## src/rtl/muldiv_unit.sv

```systemverilog
// Iterative RV32M multiply/divide unit: shift-add multiply, restoring divide,
// one bit per cycle, with a single-cycle fast path for divide-by-zero and signed overflow.
module muldiv_unit #(
    parameter int XLEN = 32
) (
    input  logic            clk,
    input  logic            rst_n,
    input  logic            start,
    input  logic [2:0]      funct3,
    input  logic [XLEN-1:0] rs1_val,
    input  logic [XLEN-1:0] rs2_val,
    output logic            busy,
    output logic            done,
    output logic [XLEN-1:0] result
);
    localparam int CW = $clog2(XLEN);

    typedef enum logic [1:0] {IDLE, CALC, FIX} state_t;

    state_t            state_q;
    logic [2:0]        op_q;
    logic [XLEN-1:0]   a_q, b_q;
    logic              sign_q;
    logic [CW-1:0]     cnt_q;
    logic [2*XLEN-1:0] prod_q;
    logic [XLEN-1:0]   rem_q, quot_q;
    logic [XLEN-1:0]   result_q;
    logic              busy_q, done_q;

    // Operand decode at the request edge
    logic            is_div, a_signed, b_signed, a_neg, b_neg, sign_d;
    logic [XLEN-1:0] a_mag_d, b_mag_d, fast_res_d;
    logic            div_zero_d, div_ovf_d, fast_d;

    always_comb begin
        is_div = funct3[2];
        if (is_div) begin
            a_signed = ~funct3[0];
            b_signed = ~funct3[0];
        end else begin
            a_signed = (funct3[1:0] == 2'b01) || (funct3[1:0] == 2'b10);
            b_signed = (funct3[1:0] == 2'b01);
        end
        a_neg   = a_signed & rs1_val[XLEN-1];
        b_neg   = b_signed & rs2_val[XLEN-1];
        a_mag_d = a_neg ? -rs1_val : rs1_val;
        b_mag_d = b_neg ? -rs2_val : rs2_val;
        // REM follows the dividend's sign; everything else follows the sign product
        sign_d  = (is_div && funct3[1]) ? a_neg : (a_neg ^ b_neg);

        div_zero_d = is_div && (rs2_val == '0);
        div_ovf_d  = is_div && !funct3[0] && (rs1_val == {1'b1, {(XLEN-1){1'b0}}})
                     && (rs2_val == '1);
        fast_d     = div_zero_d | div_ovf_d;
        if (div_zero_d) fast_res_d = funct3[1] ? rs1_val : '1;
        else            fast_res_d = funct3[1] ? '0 : rs1_val;
    end

    // One iteration step for each datapath
    logic [XLEN:0]     mul_sum_d;
    logic [XLEN:0]     div_shift_d;
    logic [XLEN-1:0]   div_diff_d;
    logic              div_ge_d;

    always_comb begin
        mul_sum_d   = {1'b0, prod_q[2*XLEN-1:XLEN]} + (prod_q[0] ? {1'b0, a_q} : '0);
        div_shift_d = {rem_q, quot_q[XLEN-1]};
        div_ge_d    = div_shift_d >= {1'b0, b_q};
        // Remainder stays below the divisor, so the low XLEN bits hold the full difference
        div_diff_d  = div_shift_d[XLEN-1:0] - b_q;
    end

    // Sign correction and result select
    logic [2*XLEN-1:0] prod_fix_d;
    logic [XLEN-1:0]   quot_fix_d, rem_fix_d, fix_res_d;

    always_comb begin
        prod_fix_d = sign_q ? -prod_q : prod_q;
        quot_fix_d = sign_q ? -quot_q : quot_q;
        rem_fix_d  = sign_q ? -rem_q  : rem_q;
        case (op_q)
            3'b000:                 fix_res_d = prod_fix_d[XLEN-1:0];
            3'b001, 3'b010, 3'b011: fix_res_d = prod_fix_d[2*XLEN-1:XLEN];
            3'b100, 3'b101:         fix_res_d = quot_fix_d;
            default:                fix_res_d = rem_fix_d;
        endcase
    end

    always_ff @(posedge clk or negedge rst_n) begin
        if (!rst_n) begin
            state_q  <= IDLE;
            op_q     <= '0;
            a_q      <= '0;
            b_q      <= '0;
            sign_q   <= 1'b0;
            cnt_q    <= '0;
            prod_q   <= '0;
            rem_q    <= '0;
            quot_q   <= '0;
            result_q <= '0;
            busy_q   <= 1'b0;
            done_q   <= 1'b0;
        end else begin
            done_q <= 1'b0;
            case (state_q)
                IDLE: begin
                    if (start) begin
                        if (fast_d) begin
                            result_q <= fast_res_d;
                            done_q   <= 1'b1;
                        end else begin
                            op_q    <= funct3;
                            a_q     <= a_mag_d;
                            b_q     <= b_mag_d;
                            sign_q  <= sign_d;
                            cnt_q   <= '0;
                            prod_q  <= {{XLEN{1'b0}}, b_mag_d};
                            rem_q   <= '0;
                            quot_q  <= a_mag_d;
                            busy_q  <= 1'b1;
                            state_q <= CALC;
                        end
                    end
                end
                CALC: begin
                    if (op_q[2]) begin
                        rem_q  <= div_ge_d ? div_diff_d : div_shift_d[XLEN-1:0];
                        quot_q <= {quot_q[XLEN-2:0], div_ge_d};
                    end else begin
                        prod_q <= {mul_sum_d, prod_q[XLEN-1:1]};
                    end
                    cnt_q <= cnt_q + CW'(1);
                    if (cnt_q == CW'(XLEN-1)) state_q <= FIX;
                end
                FIX: begin
                    result_q <= fix_res_d;
                    done_q   <= 1'b1;
                    busy_q   <= 1'b0;
                    state_q  <= IDLE;
                end
                default: state_q <= IDLE;
            endcase
        end
    end

    assign busy   = busy_q;
    assign done   = done_q;
    assign result = result_q;

endmodule

```

## config.mk

```make
export PLATFORM = asap7
export DESIGN_NAME = muldiv_unit
export DESIGN_NICKNAME = d
export VERILOG_FILES = /design/src/rtl/muldiv_unit.sv
export SDC_FILE = /design/constraint.sdc
export NUM_CORES = 1
export LEC_CHECK = 0
export ABC_AREA = 1
export BUFFER_PORTS_ARGS = -buffer_cell BUFx2_ASAP7_75t_R
export CAP_MARGIN = 5
export CORE_UTILIZATION = 55
export CORNER = BC
export CTS_BUF_LIST = BUFx4_ASAP7_75t_R BUFx8_ASAP7_75t_R
export DETAILED_ROUTE_END_ITERATION = 8
export HOLD_SLACK_MARGIN = 3.0
export PLACE_DENSITY = 0.75
export SLEW_MARGIN = 20
export SYNTH_ARGS = -nofsm -noshare
export SYNTH_HDL_FRONTEND = slang
export SYNTH_SLANG_ARGS = --single-unit
```

## constraint.sdc

```tcl
# times in ps, capacitances in fF
create_clock -name clk -period 250 [get_ports clk]
set_input_delay 37.5 -clock clk [delete_from_list [all_inputs] [get_ports clk]]
set_output_delay 37.5 -clock clk [all_outputs]
set_load 5 [all_outputs]
```

==> metrics.md, run 1 <==
| Metric | Value |
|---|---|
| Status | `finished with violations` |
| Failing checks | `setup timing` |
| Final Cell Area | `488.3 um2` |
| M2 Wirelength | `3770 um` |
| GP Congestion | `0.6663` |
| Max VDD drop | `0.01547 V` |
| Setup TNS | `-2109 ps` |
| N_diodes | `0` |
| Total track usage | `0.1712` |
| Routed wl M4 | `2047 um` |
| Post-synth top area share | `0.2327` |
| Clock Skews | `7.688 ps` |
| Post-DP Area | `467.8 um2` |
| CORE AREA | `693.0 um2` |
| Worst hold path class | `input pin to flip-flop` |
| Slowest cell on the critical path | `DFFASRHQNx1` |
| Remaining Overflow, GRT | `0` |
| Num ports | `104` |
| RSZ-0062 raised after global routing | `true` |
| Setup violators final | `93` |
| Clock-pin transition on the worst setup and hold timing paths | `13 ps` |
| Wire length per cell | `2.537 um` |
| Post-Syn Area | `386.0 um2` |
| F_max | `3493 MHz` |
| Pin count of the biggest net entering global routing | `47` |
| Crit path cell chain | `BUFx6f -> BUFx3 -> NOR2x2 -> XOR2x2 -> OR3x1 -> NAND2x1 -> INVx1 -> NOR2x1 -> INVx1 -> AOI21x1 -> NOR2x1 -> XOR2x2 -> OAI21x1` |
| CTS tree | `done` |
| Cts bufs inserted | `30` |
| Final Max Slew Viols | `0` |
| Clk sink count | `237` |
| Dominant cell type by area after synthesis | `DFFASRHQNx1` |
| Die width | `28.49 um` |
| Worst-margin pin slew | `161.1 ps` |
| First-pass GRT wire length | `17020 um` |
| Share of cells above drive strength 1 | `0.3584` |
| Post-DP HPWL | `9711 um` |
| Vias in the first global route | `29.59k` |
| R2R Setup Slk | `-36 ps` |
| Clock tree buffer depth | `3` |
| Number of port buffers | `103` |
| Final hold violations | `0` |
| Synth Warn # | `1` |
| Via density | `7.437` |
| Die Footprint | `811.9 um2` |
| Root Buffer | `BUFx8` |
| Total Wirelength | `11640 um` |
| Die Y | `28.49 um` |
| Synth Register Bits | `237` |
| Worst skew pair latency | `71 ps` |
| CP Launch Type | `flip-flop` |
| Layout Nets | `4392` |
| Leakage | `306.7 nW` |
| Area Growth Syn to Fin | `26.49%` |
| Mean post-synth cell area | `0.1152 um2` |
| Distinct cells, synth | `38` |
| WS Path Type | `flip-flop to flip-flop` |
| Slew headroom | `0.4965` |
| Power per standard cell area | `41180 nW/um2` |
| Register area share after synthesis | `0.2327` |
| DR vias | `34.11k` |
| Final worst slack | `-36.25 ps` |
| Residual DRC count | `0` |
| Worst EP required | `302 ps` |
| Slowest stage delay, CP | `53 ps` |
| Drt first pass iters | `4` |
| Most numerous cell in the Yosys netlist | `NAND2x1` |
| # rows | `97` |
| Fillers | `3716` |
| Crit end category | `flip-flop` |
| Asr flop ratio synth | `1.000` |
| Tmin final | `286.3 ps` |
| Iter 0 DRT Violations | `641` |
| Dominant cells by area after synthesis | `DFFASRHQNx1 (23%), NAND2x1 (13%), OAI21x1 (11%)` |
| Initial core utilization | `0.5571` |
| Post-synthesis instance total | `3352` |
| Max_cap viols | `0` |
| H-tree Lvls | `1` |
| Synth cell count leaders | `NAND2x1 (579), INVx1 (417), NOR2x1 (402)` |
| Final period utilization | `1.145` |
| WL M3 | `5544 um` |
| Most used DFF post-synth | `DFFASRHQNx1` |
| Crit path DAT | `338 ps` |
| Crit Path Max Fanout | `7` |
| Final ANT Viol Nets | `0` |
-- through the flow --
stage | total power [W] | utilization | cells | setup slack [ps] | hold WS (ps)
after floorplan | 0.01403 | - | 3588 | -14.80 | 20.60
after global placement | 0.01759 | 0.6751 | 4467 | -32.93 | 38.07
after detailed placement | 0.01770 | 0.6751 | 4467 | -35.29 | 39.05
after CTS | 0.01973 | 0.6996 | 4568 | -30.97 | 3.401
after global routing | 0.02063 | 0.7047 | 4587 | -41.18 | 3.364
final | 0.02011 | 0.7047 | 4587 | -36.25 | 8.274
-- flip-flops by register name (all words and copies together), names as in the netlist --
name / flops
cnt_q: 5
op_q: 3
result: 32
b_q: 32
state_q: 2
rem_q: 32
sign_q: 1
busy: 1
done: 1
a_q: 32
prod_q: 64
quot_q: 32
-- per-layer routing --
layer | share of wire | GRT usage | vias to the layer above
M2 | 0.32 | 0.4047 | 18520
M1 | - | - | 12540
M4 | 0.18 | 0.06684 | 246
M7 | 0 | 0 | -
M6 | 0.0020 | 0.001617 | 0
M5 | 0.022 | 0.02085 | 16
M3 | 0.48 | 0.3433 | 2792
-- final timing paths --
path                                   end  depth (start not counted)       from
worst max-delay path            prod_q[47]                         13  prod_q[0]
worst min-delay path               op_q[2]                          4  funct3[2]
worst max register to register  prod_q[47]                         13  prod_q[0]
worst min register to register    cnt_q[3]                          1   cnt_q[3]
max in group asynchronous       prod_q[15]                          4      rst_n
min in group asynchronous        prod_q[6]                          4      rst_n
-- cells in the final DEF, fill, tap and decap left out, types with 126 or more instances in the layout --
master	Yosys	layout
AO21x1	140	135
OAI21x1	380	380
NAND2x1	579	513
OA21x2	141	141
NOR2x1	402	340
BUFx3	20	642
INVx1	417	394
AND2x2	132	126
TIEHIx1	1	237
DFFASRHQNx1	237	237
AOI21x1	278	278
-- timing repair --
| item | 4_1_cts | 5_1_grt |
|---|---|---|
| cloned | 5 | 1 |
| setup buffers | 29 | 19 |
| endpoints found under the setup margin | 93 | 93 |
| hold buffers | 13 | 0 |
| gates resized for setup | 90 | 36 |
| endpoints found under the hold margin | 37 | 0 |
| pin swaps | 120 | 84 |
-- cells by family (layout without fill, tap and decap cells) --
| group | after synthesis | count (layout) | share of synthesized area |
|---|---|---|---|
| other | 1 | 237 | 0.0001133 |
| adder cells (fa/ha/maj) | 20 | 20 | 0.007176 |
| AO/OA/AOI/OAI | 960 | 960 | 0.2766 |
| buffers and inverters | 564 | 1319 | 0.07716 |
| XOR/XNOR | 163 | 163 | 0.06772 |
| flip-flops | 237 | 237 | 0.2327 |
| AND/OR/NAND/NOR | 1407 | 1408 | 0.3385 |
-- critical path, delay by kind of cell (launching register included) --
kind / cells / cell delay, ps
compound gates: 2 / 23
simple gates: 5 / 78
flops: 1 / 53
xor+xnor: 2 / 45
buf+inv: 4 / 64
-- layout make-up --
class,instances,area [um2],share of cell area
multi-input cells,2551,276.0,0.5651
flip-flops and latches,237,89.84,0.1840
repair buffers,843,77.73,0.1592
inverters,420,19.20,0.03932
tie cells,237,10.37,0.02123
well taps,243,7.086,0.01451
clock buffers,42,6.911,0.01415
clock inverters,14,1.210,0.002478
-- power by group --
group | switching, W | internal, W | leakage [nW] | total (W)
combinational | 0.00872 | 0.00704 | 273 | 0.0158
clock | 0.000593 | 0.000729 | 6.59 | 0.00132
sequential | 0.000645 | 0.00237 | 27.6 | 0.00302
No activity file was read; power rests on OpenSTA's default activity.
==> run 2, diff against run 1 <==
==> config.mk (replaced) <==
export PLATFORM = asap7
export DESIGN_NAME = muldiv_unit
export DESIGN_NICKNAME = d
export VERILOG_FILES = /design/src/rtl/muldiv_unit.sv
export SDC_FILE = /design/constraint.sdc
export NUM_CORES = 1
export LEC_CHECK = 0
export ABC_AREA = 0
export BUFFER_PORTS_ARGS = -buffer_cell BUFx2_ASAP7_75t_R
export CAP_MARGIN = 5
export CORE_UTILIZATION = 40
export CORNER = BC
export DETAILED_ROUTE_END_ITERATION = 8
export HOLD_SLACK_MARGIN = 3.0
export PLACE_DENSITY = 0.58
export SLEW_MARGIN = 20
export SYNTH_ARGS = -nofsm -noshare
export SYNTH_HDL_FRONTEND = slang
export SYNTH_SLANG_ARGS = --single-unit
==> run 2 against run 1 <==
Effect of this change: the run still ends with setup timing unresolved; fmax decreased by 13%; first-iteration DRC count increased by 20%; area after synthesis decreased by 15%; non-clock buffer count increased by 63; core utilization decreased by 17 points; combinational power decreased by 12%; register-to-register slack got worse by 42 ps; critical endpoint is now prod_q[63].
==> metrics.md, run 2 <==
| Metric | Value |
|---|---|
| DR vias | `30.05k (-12%)` |
| Vias in the first global route | `26.08k (-12%)` |
| Drt first pass iters | `5 (+1)` |
| Total Wirelength | `11080 um (-4.8%)` |
| Worst hold path class | `input pin to flip-flop` |
| Setup TNS | `-4906 ps (-2797 ps)` |
| Top routing layer in use | `M7` |
| Dominant cell type by area after synthesis | `DFFASRHQNx1` |
| F_max | `3043 MHz (-13%)` |
| Crit path DAT | `388 ps (+50 ps)` |
| Final ANT Viol Nets | `0 (unchanged)` |
| Synth cell count leaders | `AO21x1 (249), XNOR2x2 (247), DFFASRHQNx1 (237)` |
| RSZ-0062 raised after global routing | `true` |
| Wire length per cell | `2.945 um (+16%)` |
| Cts bufs inserted | `16 (-47%)` |
| Remaining Overflow, GRT | `0 (unchanged)` |
| Die Y | `30.66 um (+7.6%)` |
| Commonest non-fill, non-tap cells in the layout | `BUFx3 (696), XNOR2x2 (247), AO21x1 (241)` |
| Asr flop ratio synth | `1.000 (unchanged)` |
| Layout Nets | `3562 (-19%)` |
| Num ports | `104 (unchanged)` |
| Final Max Slew Viols | `0 (unchanged)` |
| Final worst slack | `-78.67 ps (-42.41 ps)` |
| Clock tree buffer depth | `3 (unchanged)` |
| Routed wl M4 | `1421 um (-31%)` |
| Root Buffer | `BUFx8` |
| # rows | `105 (+8.2%)` |
| Biggest register | `prod_q` |
| Hold EP | `a_q[16]` |
| Die Footprint | `939.9 um2 (+16%)` |
| Die width | `30.66 um (+7.6%)` |
| Fin cells | `3763 (-18%)` |
| CTS tree | `done` |
| HP Start | `rs1_val[16]` |
| Post-synth top area share | `0.2735 (+0.04076)` |
| Max VDD drop | `0.01201 V (-22%)` |
| Synth Warn # | `1 (unchanged)` |
| Crit end category | `flip-flop` |
| Final hold violations | `0 (unchanged)` |
| Reg2reg end | `prod_q[63]` |
| Worst-margin pin slew | `158.4 ps (-2.752 ps)` |
| Worst EP required | `309 ps (+7 ps)` |
| Hold Slack | `11.59 ps (+3.321 ps)` |
| CORE AREA | `811.4 um2 (+17%)` |
| Setup violators final | `97 (+4.3%)` |
| Worst R2R Start | `prod_q[0]` |
| Slew headroom | `0.5051 (+0.008602)` |
| Leakage | `300.0 nW (-2.2%)` |
| Synth Register Bits | `237 (unchanged)` |
| H-tree Lvls | `1 (unchanged)` |
| Sw Ratio | `0.4031 (-0.09220)` |
| Share of cells above drive strength 1 | `0.5271 (+0.1687)` |
| Tot Pwr | `0.01798 W (-11%)` |
| Dominant cells by area after synthesis | `DFFASRHQNx1 (27%), XNOR2x2 (12%), AO21x1 (6.6%)` |
| Final Cell Area | `430.9 um2 (-12%)` |
| P_int | `0.01073 W (+5.8%)` |
| Clock-pin transition on the worst setup and hold timing paths | `13 ps (about the same)` |
| N_diodes | `0 (unchanged)` |
| Combinational Power Share | `0.772 (-0.012)` |
| Residual DRC count | `0 (unchanged)` |
| Total track usage | `0.1376 (-0.03360)` |
| GP Congestion | `0.6596 (-1.0%)` |
| WL M3 | `5435 um (-2.0%)` |
| Crit Path Max Fanout | `5 (-2)` |
| Failing checks | `setup timing` |
| Post-synthesis instance total | `2524 (-25%)` |
| Clock Skews | `7.299 ps (-0.3889 ps)` |
| Via density | `7.984 (+7.4%)` |
| Fillers | `4249 (+14%)` |
| Post-DP Area | `412.1 um2 (-12%)` |
| R2R Setup Slk | `-79 ps (-42 ps)` |
| Post-Syn Area | `328.5 um2 (-15%)` |
| Initial core utilization | `0.4049 (-0.1522)` |
| Mean post-synth cell area | `0.1302 um2 (+13%)` |
| Tmin final | `328.7 ps (+42.41 ps)` |
| Max_cap viols | `0 (unchanged)` |
| Switch Pwr | `0.007249 W (-27%)` |
| Distinct cells, synth | `52 (+37%)` |
| Post-DP HPWL | `8883 um (-8.5%)` |
| Pin count of the biggest net entering global routing | `58 (+23%)` |
| CP Launch Type | `flip-flop` |
| Seq pwr share | `0.157 (+0.007)` |
| R2r worst-path depth | `13 (unchanged)` |
| Status | `finished with violations` |
| Commonest non-fill, non-tap cell in the layout | `BUFx3` |
| Cell depth of the worst hold path | `4 (unchanged)` |
| Register area share after synthesis | `0.2735 (+0.04076)` |
| Inst Count DP | `3653 (-18%)` |
| Clk pwr share | `0.072 (+0.006)` |
| Power per standard cell area | `41730 nW/um2 (+1.3%)` |
| WS Path Type | `flip-flop to flip-flop` |
| Clk sink count | `237 (unchanged)` |
| First-pass GRT wire length | `15820 um (-7.0%)` |
| M2 Wirelength | `3941 um (+4.5%)` |
| Iter 0 DRT Violations | `772 (+20%)` |
| Worst skew pair latency | `69 ps (-2 ps)` |
| Most numerous cell in the Yosys netlist | `AO21x1` |
| Number of port buffers | `103 (unchanged)` |
| Area Growth Syn to Fin | `31.18%` |
| Most used DFF post-synth | `DFFASRHQNx1` |
| Max reg flops | `64 (unchanged)` |
| Final period utilization | `1.315 (+0.1697)` |
## run 2: changes by cell type in the layout (fill, tap and decap cells not counted), moves of 56 or more
cell / change
OAI21x1: -325
INVx1: -229
XNOR2x2: +199
AOI21x1: -223
NOR2x2: -56
NOR2x1: -257
NAND2x1: -420
OA211x2: +97
AO221x1: +73
AO21x1: +106
OR3x1: +82
## run 2: worst max path at each step
stage / startpoint / end / cells after the start
2_1_floorplan: prod_q[0] / prod_q[59] / 18
3_3_place_gp: prod_q[0] / prod_q[63] / 13
3_5_place_dp: prod_q[0] / prod_q[63] / 13
4_1_cts: prod_q[0] / prod_q[63] / 13
5_1_grt: prod_q[0] / prod_q[63] / 13
6_report: prod_q[0] / prod_q[63] / 13
## run 2: power by group through the flow
stage | clock (W) | sequential (W) | combinational [W]
after global routing | 0.00134 | 0.00285 | 0.0142
after global placement | 0 | 0.00283 | 0.0131
final | 0.00129 | 0.00282 | 0.0139
after CTS | 0.00130 | 0.00281 | 0.0136
after floorplan | 0 | 0.00285 | 0.00972
after detailed placement | 0 | 0.00284 | 0.0132
## run 2: cell families (layout without fill, tap and decap cells)
| group | Yosys count | after routing | share of synthesized area |
|---|---|---|---|
| XOR/XNOR | 313 | 313 | 0.1530 |
| flip-flops | 237 | 237 | 0.2735 |
| AO/OA/AOI/OAI | 761 | 761 | 0.2573 |
| AND/OR/NAND/NOR | 774 | 775 | 0.2204 |
| adder cells (fa/ha/maj) | 67 | 67 | 0.02721 |
| buffers and inverters | 371 | 1110 | 0.06852 |
| other | 1 | 237 | 0.0001331 |
## run 2: critical path: stages (launching register included)
cell and delay, ps:
DFFASRHQNx1 46, BUFx6f 18, NOR3x2 11, FAx1 35, OA21x2 25, OA21x2 17
AO21x2 19, AND4x1 28, OA31x2 25, OAI21x1 10, AO21x1 19, AO32x1 24
MAJx2 20, AO32x1 21
## run 2: layout make-up
class	count	area, um2	area share
Tie cell	237	10.37	0.02406
Clock buffer	25	6.401	0.01485
Multi-Input combinational cell	1916	224.2	0.5201
Inverter	175	7.859	0.01824
Sequential cell	237	89.84	0.2085
Tap cell	263	7.669	0.01780
Clock inverter	3	0.2770	0.0006428
Timing Repair Buffer	906	84.27	0.1956
Timing Repair inverter	1	0.1021	0.0002368
## run 2: metrics by stage
stage / setup slack (ps) / utilization
after floorplan: -139.3 / -
after global placement: -77.38 / 0.5079
after detailed placement: -77.13 / 0.5079
after CTS: -74.81 / 0.5278
after global routing: -85.02 / 0.5311
final: -78.67 / 0.5311
## run 2: timing repair
| action | in CTS | in global routing |
|---|---|---|
| hold buffers | 5 | 0 |
| setup buffers | 48 | 25 |
| setup endpoints to repair | 93 | 106 |
| gates resized for setup | 76 | 21 |
| cloned | 8 | 1 |
| hold endpoints to repair | 30 | 0 |
| pin swaps | 144 | 75 |
## run 2: per-layer routing
metal  global-route usage  up-vias
M2                 0.3198    17010
M7              0.0004748        -
M3                 0.2852     2210
M1                      -    10660
M5                0.02190        2
M6                      0        2
M4                0.04152      167
==> run 3, diff against run 2 <==
--- a/config.mk
+++ b/config.mk
@@ -5,9 +5,10 @@
 export SDC_FILE = /design/constraint.sdc
 export NUM_CORES = 1
 export LEC_CHECK = 0
-export ABC_AREA = 0
+export ABC_AREA = 1
 export BUFFER_PORTS_ARGS = -buffer_cell BUFx2_ASAP7_75t_R
 export CAP_MARGIN = 5
+export CORE_MARGIN = 0.75
 export CORE_UTILIZATION = 40
 export CORNER = BC
 export DETAILED_ROUTE_END_ITERATION = 8
==> run 3 against run 2 <==
Effect of this change: critical path depth shrank 1; the flow still finishes with violations (setup timing); clock skew shrank 0.48 ps; via count grew 11%; worst setup slack gained 47 ps; largest cell class unchanged; non-clock buffer count shrank 44; clock power is essentially flat; critical endpoint is now prod_q[62]; final area grew 14%; cell count grew 23%; die area grew 13%; flip-flop and latch count is the same; worst hold slack lost 3.4 ps.
==> metrics.md, run 3 (same netlist as run 1, synthesis figures left out) <==
| Metric | Value |
|---|---|
| Worst EP required | `304 ps (-5 ps)` |
| CORE AREA | `955.7 um2 (+18%)` |
| Max reg flops | `64 (unchanged)` |
| Via density | `7.250 (-9.2%)` |
| P_int | `0.01004 W (-6.5%)` |
| Final Max Slew Viols | `0 (unchanged)` |
| Layout Nets | `4397 (+23%)` |
| First-pass GRT wire length | `17810 um (+13%)` |
| Iter 0 DRT Violations | `472 (-39%)` |
| Tmin final | `282.0 ps (-46.63 ps)` |
| Die Footprint | `1061 um2 (+13%)` |
| Leakage | `309.1 nW (+3.0%)` |
| Setup violators final | `92 (-5.2%)` |
| Final worst slack | `-32.04 ps (+46.63 ps)` |
| # rows | `114 (+8.6%)` |
| Max VDD drop | `0.01229 V (+2.3%)` |
| Total track usage | `0.1385 (+0.0009038)` |
| Switch Pwr | `0.009924 W (+37%)` |
| Clk sink count | `237 (unchanged)` |
| Final ANT Viol Nets | `0 (unchanged)` |
| Wire length per cell | `2.707 um (-8.1%)` |
| Crit path DAT | `336 ps (-52 ps)` |
| Clock tree buffer depth | `3 (unchanged)` |
| Vias in the first global route | `28.46k (+9.1%)` |
| Num ports | `104 (unchanged)` |
| Root Buffer | `BUFx8` |
| Tot Pwr | `0.01996 W (+11%)` |
| Combinational Power Share | `0.783 (+0.011)` |
| Sw Ratio | `0.4971 (+0.09396)` |
| Max_cap viols | `0 (unchanged)` |
| M2 Wirelength | `4872 um (+24%)` |
| Die Y | `32.57 um (+6.2%)` |
| Clock Skews | `6.819 ps (-0.4798 ps)` |
| Cts bufs inserted | `16 (unchanged)` |
| Clock-pin transition on the worst setup and hold timing paths | `14 ps (about the same)` |
| Biggest register | `prod_q` |
| Remaining Overflow, GRT | `0 (unchanged)` |
| WL M3 | `5921 um (+8.9%)` |
| Post-DP HPWL | `10600 um (+19%)` |
| Worst hold path class | `input pin to async pin` |
| Seq pwr share | `0.153 (-0.004)` |
| Final hold violations | `0 (unchanged)` |
| Residual DRC count | `0 (unchanged)` |
| Routed wl M4 | `1530 um (+7.7%)` |
| Status | `finished with violations` |
| H-tree Lvls | `1 (unchanged)` |
| Failing checks | `setup timing` |
| N_diodes | `0 (unchanged)` |
| Slew headroom | `0.5777 (+0.07263)` |
| Die width | `32.57 um (+6.2%)` |
| Worst R2R Start | `prod_q[0]` |
| Crit end category | `flip-flop` |
| Initial core utilization | `0.4039 (-0.0009526)` |
| Commonest non-fill, non-tap cells in the layout | `BUFx3 (641), NAND2x1 (516), INVx1 (391)` |
| Total Wirelength | `12510 um (+13%)` |
| Clk pwr share | `0.065 (-0.007)` |
| CTS tree | `done` |
| GP Congestion | `0.6348 (-3.8%)` |
| R2r worst-path depth | `12 (-1)` |
| Final period utilization | `1.128 (-0.1865)` |
| Worst skew pair latency | `70 ps (about the same)` |
| Area Growth Syn to Fin | `26.72%` |
| Post-Place Worst Slack | `-35.98 ps (+41.14 ps)` |
| Drt first pass iters | `7 (+2)` |
| Share of cells above drive strength 1 | `0.3528 (-0.1744)` |
| RSZ-0062 raised after global routing | `true` |
| Crit Path Max Fanout | `12 (+7)` |
| F_max | `3546 MHz (+17%)` |
| CP Launch Type | `flip-flop` |
| Reg2reg end | `prod_q[62]` |
| Pin count of the biggest net entering global routing | `69 (+19%)` |
| WS Path Type | `flip-flop to flip-flop` |
| Number of port buffers | `103 (unchanged)` |
| DR vias | `33.50k (+11%)` |
| Power per standard cell area | `40810 nW/um2 (-2.2%)` |
| Commonest non-fill, non-tap cell in the layout | `BUFx3` |
| Worst-margin pin slew | `135.1 ps (-23.24 ps)` |
| R2R Setup Slk | `-32 ps (+47 ps)` |
-- run 3: cell types whose count changed in the layout (fill, tap and decap cells not counted), moves of 54 or more --
cell,delta
AO21x1,-105
AO221x1,-73
AOI21x1,+223
BUFx3,-55
INVx1,+226
NAND2x1,+423
NOR2x1,+271
OA211x2,-97
OAI21x1,+325
OR3x1,-82
XNOR2x2,-199
XOR2x2,+54
-- run 3: through the flow --
| step | instance area, um2 | instances | utilization | setup TNS (ps) | hold WS [ps] |
|---|---|---|---|---|---|
| after floorplan | 403.2 | 3588 | - | -1342 | 20.60 |
| final | 489.2 | 4620 | 0.5119 | -1483 | 8.169 |
| after global routing | 489.2 | 4620 | 0.5119 | -2194 | 5.693 |
| after global placement | 474.0 | 4548 | 0.4959 | -6039 | 37.85 |
| after detailed placement | 474.0 | 4548 | 0.4959 | -6166 | 38.15 |
| after CTS | 486.2 | 4609 | 0.5087 | -1162 | 3.119 |
-- run 3: worst max-delay path by stage --
stage,from,to,slack (ps),cells past startpoint
finish,prod_q[0],prod_q[62],-32,12
global route,prod_q[0],prod_q[63],-38,13
CTS,prod_q[0],prod_q[62],-24,12
detailed placement,funct3[2],prod_q[20],-36,14
global placement,funct3[2],prod_q[20],-34,14
floorplan,rs2_val[2],rem_q[17],-15,13
-- run 3: layer usage --
metal | GRT usage | vias to the layer above
M3 | 0.2759 | 2071
M5 | 0.01080 | 8
M6 | 0.002573 | 2
M7 | 0 | -
M2 | 0.3429 | 18740
M1 | - | 12540
M4 | 0.04173 | 143
-- run 3: power groups by stage --
stage | Sequential [W] | Combinational, W | Clock (W)
floorplan | 0.00302 | 0.0110 | 0
global placement | 0.00306 | 0.0149 | 0
detailed placement | 0.00306 | 0.0150 | 0
CTS | 0.00304 | 0.0153 | 0.00130
global route | 0.00308 | 0.0162 | 0.00135
finish | 0.00305 | 0.0156 | 0.00129
-- run 3: critical path, cell delays in order, from the launching register on --
cell         delay (ps)
DFFASRHQNx1          46
BUFx6f               21
INVx2                24
BUFx3                22
AND3x2               23
NOR2x1               20
NAND2x1              21
NOR2x1               17
NAND2x1              15
OAI21x1               9
AOI21x1              11
XOR2x2               22
OAI21x1               9
-- run 3: area by class of cell --
cell class              instances  area [um2]
inverters                     420       19.20
clock inverters                 5      0.7144
clock buffers                  22       6.065
multi-input cells            2551       274.6
well taps                     286       8.340
fillers                      5342       466.5
flip-flops and latches        237       89.84
repair buffers                862       80.07
tie cells                     237       10.37
-- run 3: what timing repair did --
action                                  in CTS  in global routing
hold buffers                                14                  0
endpoints found under the hold margin       33                  0
cloned                                       3                  0
endpoints found under the setup margin      93                120
setup buffers                               17                 11
pin swaps                                   54                 60
resized for setup                           58                 38
